[config.mk]
export PLATFORM = asap7
export DESIGN_NAME = kernel3x3_filter_flat
export DESIGN_NICKNAME = d
export VERILOG_FILES = /design/src/rtl/filter_pkg.sv /design/src/rtl/kernel3x3_filter_if.sv /design/src/rtl/filter_chan.sv /design/src/rtl/kernel3x3_filter.sv /design/src/flat_wrapper.sv
export SDC_FILE = /design/constraint.sdc
export NUM_CORES = 2
export LEC_CHECK = 0
export BUFFER_PORTS_ARGS = -buffer_cell BUFx3_ASAP7_75t_R
export CORE_AREA = 1 1 48.9 58.6
export CORNER = WC
export CTS_BUF_LIST = BUFx4_ASAP7_75t_R BUFx8_ASAP7_75t_R
export CTS_CLUSTER_SIZE = 16
export DETAILED_ROUTE_END_ITERATION = 10
export DIE_AREA = 0 0 49.9 59.6
export PLACE_DENSITY = 0.57
export SLEW_MARGIN = 20
export SYNTH_ARGS = -nofsm -noshare
export SYNTH_HDL_FRONTEND = slang
export SYNTH_SLANG_ARGS = --single-unit
[constraint.sdc]
# times in ps, capacitances in fF
create_clock -name clk -period 1500 [get_ports clk]
set_input_delay 75 -clock clk [delete_from_list [all_inputs] [get_ports clk]]
set_output_delay 75 -clock clk [all_outputs]
set_load 2 [all_outputs]
[src/rtl/filter_pkg.sv]
// Shared constants for the 3x3 kernel filter: mode encodings, window slot
// numbering and the identity coefficient for a given output shift.
package filter_pkg;
  localparam logic [1:0] MODE_BYPASS = 2'b00;
  localparam logic [1:0] MODE_CONV   = 2'b01;
  localparam logic [1:0] MODE_ABS    = 2'b10;

  localparam int N_TAPS         = 9;
  localparam int SLOT_CENTRE    = 8;
  localparam int SLOT_LEFT      = 7;
  localparam int SLOT_RIGHT     = 6;
  localparam int SLOT_UP        = 5;
  localparam int SLOT_DOWN      = 4;
  localparam int SLOT_UPLEFT    = 3;
  localparam int SLOT_UPRIGHT   = 2;
  localparam int SLOT_DOWNLEFT  = 1;
  localparam int SLOT_DOWNRIGHT = 0;

  function automatic int identity_coef(input int shift);
    return 1 << shift;
  endfunction
endpackage

[src/rtl/kernel3x3_filter_if.sv]
// Pixel stream and coefficient-write bus between the window generator (master)
// and the filter (slave).
interface kernel3x3_filter_if #(
  parameter int CH_W   = 4,
  parameter int CH     = 3,
  parameter int COEF_W = 8
);
  localparam int PX = CH * CH_W;

  // Both streams use strict valid/ready: a beat moves on the rising edge where
  // valid && ready; the source holds data stable and keeps valid up until then.
  logic [9*PX-1:0]   win_data;
  logic [1:0]        mode;
  logic              in_valid;
  logic              in_ready;
  logic              coef_we;
  logic [3:0]        coef_addr;
  logic [COEF_W-1:0] coef_data;
  logic [PX-1:0]     pix_out;
  logic [PX-1:0]     orig_out;
  logic              out_valid;
  logic              out_ready;

  modport master (
    output win_data, mode, in_valid, coef_we, coef_addr, coef_data, out_ready,
    input  in_ready, pix_out, orig_out, out_valid
  );

  modport slave (
    input  win_data, mode, in_valid, coef_we, coef_addr, coef_data, out_ready,
    output in_ready, pix_out, orig_out, out_valid
  );
endinterface

[src/rtl/filter_chan.sv]
// One colour channel: 9-tap multiply (S1), adder tree (S2), shift/clamp/mode (S3).
// All stages advance together and hold while stall is high.
module filter_chan
  import filter_pkg::*;
#(
  parameter int CH_W   = 4,
  parameter int COEF_W = 8,
  parameter int SHIFT  = 3
) (
  input  logic                           clk,
  input  logic                           reset_n,
  input  logic [N_TAPS-1:0][CH_W-1:0]    taps,
  input  logic [N_TAPS-1:0][COEF_W-1:0]  coefs,
  input  logic [1:0]                     mode,
  input  logic                           stall,
  output logic [CH_W-1:0]                pix
);
  localparam int PROD_W = CH_W + COEF_W + 1;
  localparam int SUM_W  = PROD_W + 4;
  localparam logic signed [SUM_W-1:0] PIX_MAX = SUM_W'((1 << CH_W) - 1);

  logic [N_TAPS-1:0][PROD_W-1:0] prod_d, prod_q;
  logic [1:0]                    mode1_d, mode1_q, mode2_d, mode2_q;
  logic [CH_W-1:0]               ctr1_d, ctr1_q, ctr2_d, ctr2_q;
  logic signed [SUM_W-1:0]       sum_d, sum_q;
  logic signed [SUM_W-1:0]       res, mag;
  logic [CH_W-1:0]               pix_d, pix_q;

  // Pixel is zero-extended, coefficient sign-extended, so the product is exact.
  function automatic logic [PROD_W-1:0] mul(input logic [CH_W-1:0] p,
                                            input logic [COEF_W-1:0] c);
    logic signed [PROD_W-1:0] pe, ce;
    pe = {{(PROD_W-CH_W){1'b0}}, p};
    ce = {{(PROD_W-COEF_W){c[COEF_W-1]}}, c};
    return pe * ce;
  endfunction

  function automatic logic [CH_W-1:0] clamp(input logic signed [SUM_W-1:0] v);
    if (v[SUM_W-1]) return '0;
    if (v > PIX_MAX) return '1;
    return v[CH_W-1:0];
  endfunction

  always_comb begin
    prod_d  = prod_q;
    mode1_d = mode1_q;
    ctr1_d  = ctr1_q;
    if (!stall) begin
      for (int k = 0; k < N_TAPS; k++) prod_d[k] = mul(taps[k], coefs[k]);
      mode1_d = mode;
      ctr1_d  = taps[SLOT_CENTRE];
    end
  end

  always_comb begin
    sum_d   = sum_q;
    mode2_d = mode2_q;
    ctr2_d  = ctr2_q;
    if (!stall) begin
      sum_d = '0;
      for (int k = 0; k < N_TAPS; k++) sum_d = sum_d + SUM_W'($signed(prod_q[k]));
      mode2_d = mode1_q;
      ctr2_d  = ctr1_q;
    end
  end

  always_comb begin
    res   = sum_q >>> SHIFT;
    mag   = res[SUM_W-1] ? -res : res;
    pix_d = pix_q;
    if (!stall) begin
      case (mode2_q)
        MODE_CONV: pix_d = clamp(res);
        MODE_ABS:  pix_d = clamp(mag);
        default:   pix_d = ctr2_q;
      endcase
    end
  end

  always_ff @(posedge clk or negedge reset_n) begin
    if (!reset_n) begin
      prod_q  <= '0;
      mode1_q <= '0;
      ctr1_q  <= '0;
      sum_q   <= '0;
      mode2_q <= '0;
      ctr2_q  <= '0;
      pix_q   <= '0;
    end else begin
      prod_q  <= prod_d;
      mode1_q <= mode1_d;
      ctr1_q  <= ctr1_d;
      sum_q   <= sum_d;
      mode2_q <= mode2_d;
      ctr2_q  <= ctr2_d;
      pix_q   <= pix_d;
    end
  end

  assign pix = pix_q;
endmodule

[src/rtl/kernel3x3_filter.sv]
// 3x3 convolution filter top: coefficient bank, valid/stall control, centre-pixel
// delay line, and one filter_chan per colour channel.
module kernel3x3_filter
  import filter_pkg::*;
#(
  parameter int CH_W   = 4,
  parameter int CH     = 3,
  parameter int COEF_W = 8,
  parameter int SHIFT  = 3
) (
  input logic              clk,
  input logic              reset_n,
  kernel3x3_filter_if.slave bus
);
  localparam int PX = CH * CH_W;
  localparam logic [COEF_W-1:0] IDENT = COEF_W'(identity_coef(SHIFT));

  logic [N_TAPS-1:0][COEF_W-1:0] coef_d, coef_q;
  logic                          v1_d, v1_q, v2_d, v2_q, v3_d, v3_q;
  logic [PX-1:0]                 orig1_d, orig1_q, orig2_d, orig2_q, orig3_d, orig3_q;
  logic [CH-1:0][CH_W-1:0]       pix_chan;
  logic                          stall;

  assign stall         = v3_q && !bus.out_ready;
  assign bus.in_ready  = !stall;
  assign bus.out_valid = v3_q;
  assign bus.pix_out   = pix_chan;
  assign bus.orig_out  = orig3_q;

  // The bank is sampled by S1 on the accepting edge, so a write on that same
  // edge only reaches later pixels.
  always_comb begin
    coef_d = coef_q;
    if (bus.coef_we && (bus.coef_addr < 4'(N_TAPS))) coef_d[bus.coef_addr] = bus.coef_data;
  end

  always_comb begin
    v1_d    = v1_q;
    v2_d    = v2_q;
    v3_d    = v3_q;
    orig1_d = orig1_q;
    orig2_d = orig2_q;
    orig3_d = orig3_q;
    if (!stall) begin
      v1_d    = bus.in_valid;
      v2_d    = v1_q;
      v3_d    = v2_q;
      orig1_d = bus.win_data[SLOT_CENTRE*PX +: PX];
      orig2_d = orig1_q;
      orig3_d = orig2_q;
    end
  end

  always_ff @(posedge clk or negedge reset_n) begin
    if (!reset_n) begin
      for (int k = 0; k < N_TAPS; k++) coef_q[k] <= (k == SLOT_CENTRE) ? IDENT : '0;
      v1_q    <= 1'b0;
      v2_q    <= 1'b0;
      v3_q    <= 1'b0;
      orig1_q <= '0;
      orig2_q <= '0;
      orig3_q <= '0;
    end else begin
      coef_q  <= coef_d;
      v1_q    <= v1_d;
      v2_q    <= v2_d;
      v3_q    <= v3_d;
      orig1_q <= orig1_d;
      orig2_q <= orig2_d;
      orig3_q <= orig3_d;
    end
  end

  for (genvar c = 0; c < CH; c++) begin : g_chan
    logic [N_TAPS-1:0][CH_W-1:0] taps;
    for (genvar k = 0; k < N_TAPS; k++) begin : g_tap
      assign taps[k] = bus.win_data[k*PX + c*CH_W +: CH_W];
    end

    filter_chan #(
      .CH_W  (CH_W),
      .COEF_W(COEF_W),
      .SHIFT (SHIFT)
    ) u_chan (
      .clk    (clk),
      .reset_n(reset_n),
      .taps   (taps),
      .coefs  (coef_q),
      .mode   (bus.mode),
      .stall  (stall),
      .pix    (pix_chan[c])
    );
  end
endmodule

[src/flat_wrapper.sv]
// flat-port wrapper written by rule: the top's interface ports become plain ports
module kernel3x3_filter_flat import filter_pkg::*;
#(
  parameter int CH_W   = 4,
  parameter int CH     = 3,
  parameter int COEF_W = 8,
  parameter int SHIFT  = 3
)
  (clk, reset_n, bus_win_data, bus_mode, bus_in_valid, bus_coef_we, bus_coef_addr, bus_coef_data, bus_out_ready, bus_in_ready, bus_pix_out, bus_orig_out, bus_out_valid);
  kernel3x3_filter_if #(.CH_W(CH_W), .CH(CH), .COEF_W(COEF_W)) bus_i ();
  input logic clk;
  input logic reset_n;
  input wire logic [$bits(bus_i.win_data)-1:0] bus_win_data;
  input wire logic [$bits(bus_i.mode)-1:0] bus_mode;
  input wire logic [$bits(bus_i.in_valid)-1:0] bus_in_valid;
  input wire logic [$bits(bus_i.coef_we)-1:0] bus_coef_we;
  input wire logic [$bits(bus_i.coef_addr)-1:0] bus_coef_addr;
  input wire logic [$bits(bus_i.coef_data)-1:0] bus_coef_data;
  input wire logic [$bits(bus_i.out_ready)-1:0] bus_out_ready;
  output wire logic [$bits(bus_i.in_ready)-1:0] bus_in_ready;
  output wire logic [$bits(bus_i.pix_out)-1:0] bus_pix_out;
  output wire logic [$bits(bus_i.orig_out)-1:0] bus_orig_out;
  output wire logic [$bits(bus_i.out_valid)-1:0] bus_out_valid;
  assign bus_i.win_data = bus_win_data;
  assign bus_i.mode = bus_mode;
  assign bus_i.in_valid = bus_in_valid;
  assign bus_i.coef_we = bus_coef_we;
  assign bus_i.coef_addr = bus_coef_addr;
  assign bus_i.coef_data = bus_coef_data;
  assign bus_i.out_ready = bus_out_ready;
  assign bus_in_ready = bus_i.in_ready;
  assign bus_pix_out = bus_i.pix_out;
  assign bus_orig_out = bus_i.orig_out;
  assign bus_out_valid = bus_i.out_valid;
  kernel3x3_filter #(.CH_W(CH_W), .CH(CH), .COEF_W(COEF_W), .SHIFT(SHIFT)) u_core (.clk(clk), .reset_n(reset_n), .bus(bus_i));
endmodule
# Word-level counts from Yosys, hierarchy flattened
# Index checks and enable logic that the tools add are counted.
# word_totals
register_bits,553
inputBits,127
out_inout_bits,26
word_cells,201
# classes
addsub,27
n_mul,27
n_lt_le_gt_ge,9
eq_ne,2
n_mux,75
n_reduce_logical,5
# op_table
cell,count
$mul A5 B8 Y13,27
$add A17 B13 Y17,12
$mux W4,24
$bwmux W72,1
$add A16 B13 Y17,3
$gt A17 B5 Y1 const B,3
$mux W17,3
$neg A14 Y17,3
$add A15 B13 Y16,3
$add A14 B13 Y15,3
$add A13 B13 Y14,3
$gt A14 B5 Y1 const B,3
$mux W1,42
$demux W8 S4,1
$pmux W4 S2,3
$mux W8,1
$lt A4 B5 Y1 const B,1
$ge A4 B1 Y1 const B,1
$lt A4 B4 Y1 const B,1
$logic_and A1 B1 Y1,3
$eq A2 B1 Y1 const B,1
$eq A2 B2 Y1 const B,1
$logic_not A1 Y1,2

# Longest topological paths before layout
# depth
word_depth,11
depth_mapped,22
mapped_depth_nobuf,21

# By module
# A second synthesis with hierarchy kept.
# hier_totals
hier_cells,6735
hier_area_um2,839.516
# modules_own_cells
module,n_inst,cells_per_inst,area_each_um2,seq_area_each_um2
filter_chan (u_core.g_chan[2].u_chan),1,2103,256.783,52.313
filter_chan (u_core.g_chan[1].u_chan),1,2081,255.165,52.313
filter_chan (u_core.g_chan[0].u_chan),1,2083,254.786,52.313
kernel3x3_filter,1,468,72.783,42.078

# Worst setup path before layout
# OpenSTA, ideal clock, no wires.
# synth_timing
kind,reg2reg
start,register u_core.g_chan[1].u_chan.prod_q[64] in the netlist's numbering
end,register u_core.g_chan[1].u_chan.sum_q[16]
arrival_time_ps,1081.4
t_required_ps,1465.3
path_slack_ps,383.9
stages_incl_launch_ff,15
n_path_buf,0
synth_period_minus_slack_ps,1116.1
path_cell_list,DFFASRHQNx1 > INVx1 > FAx1 > FAx1 > FAx1 > INVx1 > FAx1 > OR2x2 > OA211x2 > AO222x2 > NAND2x1 > MAJx2 > MAJx2 > XOR2x2 > AO21x1
# synth_between
elab_chain_len,5
# synth_rtl
item,line,text
start: declaration,filter_chan.sv:22,"logic [N_TAPS-1:0][PROD_W-1:0] prod_d, prod_q;"
start signal: assignment,filter_chan.sv:90,prod_q <= prod_d;
$add A16 B13 Y17,filter_chan.sv:61,for (int k = 0; k < N_TAPS; k++) sum_d = sum_d + SUM_W'($signed(prod_q[k]));
$add A17 B13 Y17 (4 in a row),filter_chan.sv:61,
end signal: assignment,filter_chan.sv:93,sum_q <= sum_d;
end: declaration,filter_chan.sv:25,"logic signed [SUM_W-1:0] sum_d, sum_q;"
# Every way passes these cells.
# A chain may end at the register's enable or synchronous reset.

# Worst setup path in the final report
# layout_timing
start,register u_core.g_chan[2].u_chan.prod_q[20] in the netlist's numbering
end,register u_core.g_chan[2].u_chan.sum_q[14]
# layout_between
elab_chain_len,8
# layout_rtl
item,line
start: declaration,filter_chan.sv:22
start signal: assignment,filter_chan.sv:90
$add A13 B13 Y14,filter_chan.sv:61
$add A14 B13 Y15,filter_chan.sv:61
$add A15 B13 Y16,filter_chan.sv:61
$add A16 B13 Y17,filter_chan.sv:61
$add A17 B13 Y17 (4 in a row),filter_chan.sv:61
end signal: assignment,filter_chan.sv:93
end: declaration,filter_chan.sv:25
# Every way passes these cells.

==> metrics <==
filler-free cell count of the finished design=approximately 7600; vias per std cell=7.46; reg2reg path depth=15; CTS Root Cell=BUFx8; CP Max Fanout=5; commonest non-fill, non-tap cell in the layout=INVx1; RR Startpoint=u_core.g_chan[2].u_chan.prod_q[20]; Die H=59.6 um; DR WL/cell=2.83 um; GRT overflow=0; highest clock rate=837 MHz; DRT Pass-1 Iters=4; Crit path depth=15; total CTS buffers=66; Total Routed Length=around 21 mm; largest net degree at the start of global routing=slightly below 90; Netlist cell types=47; setup bufs post-CTS=0; Hold Path End=u_core.coef_q[54]; Top delay family on crit path=adder cells; CP arrival=1298 ps; clk slew on worst S/H paths=~22 ps; MaxCap Viol Count=0; IO Pins=153; final setup fails=0; final setup TNS=0 ps; Placement Rows=213; Hold Crit Class=primary input to register; yosys warns=1; CP peak stage delay=169 ps; critical path data required time=1603 ps; Worst-Margin Slew=248 ps; synthesis-to-finish area growth=5.62%; DR DRC count=0; Max-slew headroom=0.224; fraction of layout cells with a size suffix above 1=0.335; count of buffer and inverter cells on the critical path=2; final worst-path cycle share=0.797; Synth Flop Type=DFFASRHQNx1; Startpoint Class=register; WL M4=1.74 mm; reg-to-reg endpoint=u_core.g_chan[2].u_chan.sum_q[14]; GP Congestion=~0.60; synthesized netlist cell count=roughly 6600; async set-reset flop share out of synthesis=1.00; most frequent CP cell=FAx1; hold wc startpoint=bus_coef_data[6]; final antenna diode count=0; Die X=roughly 50 um; unrepaired setup endpoints after global routing=false; H-tree Lvls=3; Final min period=between 1000 and 1500 ps; top sig layer=M7; Seq cells post-synth=approximately 500; clock insertion delay at the later pin of the skew report=141 ps; number of routed nets with antenna violations=0; Hold Path Depth=2; Core ar.=2750 um2; Final nets=7800; Final Hold Fails=0; DR vias=roughly 57000; first-pass GRT wire length=roughly 32 mm; Mapped Area=between 800 and 900 um2; Clock Path Buffers=3; clock net sink count=between 400 and 500; WL M3=11.6 mm; flop2flop setup slack=305 ps; placed cells=7399; CP endpoint kind=register; status=completed; CP max-delay cell=FAx1; register area share after synthesis=0.228; commonest non-fill, non-tap cells in the layout=1182 x INVx1, 678 x FAx1, 569 x AND2x2; CTS Hold Bufs=47; CTS tree=built; Max Slew Vio Count=0; clk_skew=12.0 ps; DRT iter0 DRCs=between 1500 and 2000; Crit Path Class=register to register; WL M2=around 7.5 mm; Die Area=approximately 3000 um2; Initial Utilization=0.298; HPWL after DPL=17.1 mm; crit path cell chain=INVx1 > FAx1 > FAx1 > FAx1 > INVx1 > FAx1 > OA22x2 > OA221x2 > OR5x1 > AND3x1 > OR3x1 > AO21x1 > MAJx2 > XOR2x2 > AO21x1; gr usage total=0.0860; vias in the first global route=slightly above 50000; syn avg cell area=0.124 um2; Port Buffer Count=152
==> cell usage after synthesis (all sizes together), types with 25 or more instances <==
cell type / n / area share
AND2: 569 / 0.061
AND3: 370 / 0.039
AND4: 54 / 0.0067
AO21: 396 / 0.042
AO221: 25 / 0.0044
AO32: 45 / 0.0064
AOI21: 64 / 0.0091
BUF: 448 / 0.040
DFFASRHQN: 493 / 0.23
FA: 678 / 0.17
INV: 1183 / 0.063
MAJ: 180 / 0.029
NAND2: 507 / 0.054
NOR2: 161 / 0.017
OA21: 325 / 0.040
OA211: 166 / 0.024
OAI21: 30 / 0.0043
OR2: 72 / 0.0077
OR3: 68 / 0.0073
OR4: 69 / 0.0086
XNOR2: 489 / 0.096
XOR2: 159 / 0.031
==> per-stage QoR <==
step	area (um2)	setup WS, ps	hold slack (ps)	utilization
5_1_grt	866	267	5.35	0.315
3_5_place_dp	842	322	81.7	0.306
2_1_floorplan	841	384	32.2	-
6_report	866	305	14.2	0.315
3_3_place_gp	842	325	80.5	0.306
4_1_cts	863	311	1.73	0.314
==> area by class of cell <==
class / instances / area (um2)
sequential: 493 / 187
tap: 533 / 15.5
multi-input combinational: 4493 / 549
fill: 12800 / 1890
inverter: 1183 / 51.8
timing repair buffer: 265 / 24.8
tie: 493 / 21.6
clock buffer: 93 / 15.3
clock inverter: 24 / 1.62
==> layer usage <==
metal  global-route usage  vias up
M7               0.000535        -
M5                 0.0182        4
M3                  0.191     2960
M6                      0        2
M1                      -    19500
M4                 0.0157      270
M2                  0.190    33800
==> how the worst max path moves through the flow <==
stage	start	to
5_1_grt	u_core.g_chan[2].u_chan.prod_q[2]	u_core.g_chan[2].u_chan.sum_q[15]
2_1_floorplan	u_core.g_chan[1].u_chan.prod_q[64]	u_core.g_chan[1].u_chan.sum_q[16]
3_3_place_gp	u_core.g_chan[0].u_chan.prod_q[48]	u_core.g_chan[0].u_chan.sum_q[15]
3_5_place_dp	u_core.g_chan[0].u_chan.prod_q[48]	u_core.g_chan[0].u_chan.sum_q[15]
6_report	u_core.g_chan[2].u_chan.prod_q[20]	u_core.g_chan[2].u_chan.sum_q[14]
4_1_cts	u_core.g_chan[2].u_chan.prod_q[20]	u_core.g_chan[2].u_chan.sum_q[14]
==> worst register-to-register path, delay by kind of cell, from the launching register on <==
| family | cells | stage delay, ps |
|---|---|---|
| adders and majority gates | 5 | 603 |
| AOI/OAI and AO/OA | 4 | 180 |
| and+or+nand+nor | 3 | 163 |
| DFF | 1 | 101 |
| buffers and inverters | 2 | 67 |
| xor gates and xnor gates | 1 | 50 |
==> kinds of logic (layout without fill, tap and decap cells) <==
logic type      Yosys count  after routing  synth area share
flops                   493            493             0.228
simple gates           1880           1880             0.203
xor+xnor                648            648             0.127
compound gates         1107           1107             0.141
other cells               1            493         0.0000533
buf+inv                1631           1565             0.103
fa+ha+maj               858            858             0.198
==> state kept, by name, summed over array words and instances (netlist names) <==
| signal | cells |
|---|---|
| u_core.g_chan.u_chan.mode1_q | 2 |
| u_core.orig1_q | 6 |
| u_core.orig2_q | 6 |
| u_core.v1_q | 1 |
| u_core.bus.orig_out | 12 |
| u_core.v2_q | 1 |
| u_core.g_chan.u_chan.ctr1_q | 6 |
| u_core.coef_q | 72 |
| u_core.g_chan.u_chan.pix | 12 |
| u_core.bus.out_valid | 1 |
| u_core.g_chan.u_chan.sum_q | 42 |
| u_core.g_chan.u_chan.prod_q | 324 |
| u_core.g_chan.u_chan.mode2_q | 2 |
| u_core.g_chan.u_chan.ctr2_q | 6 |
Power is not shown: default switching activity piles up to over one toggle a cycle in this logic, so the estimate is an artifact.
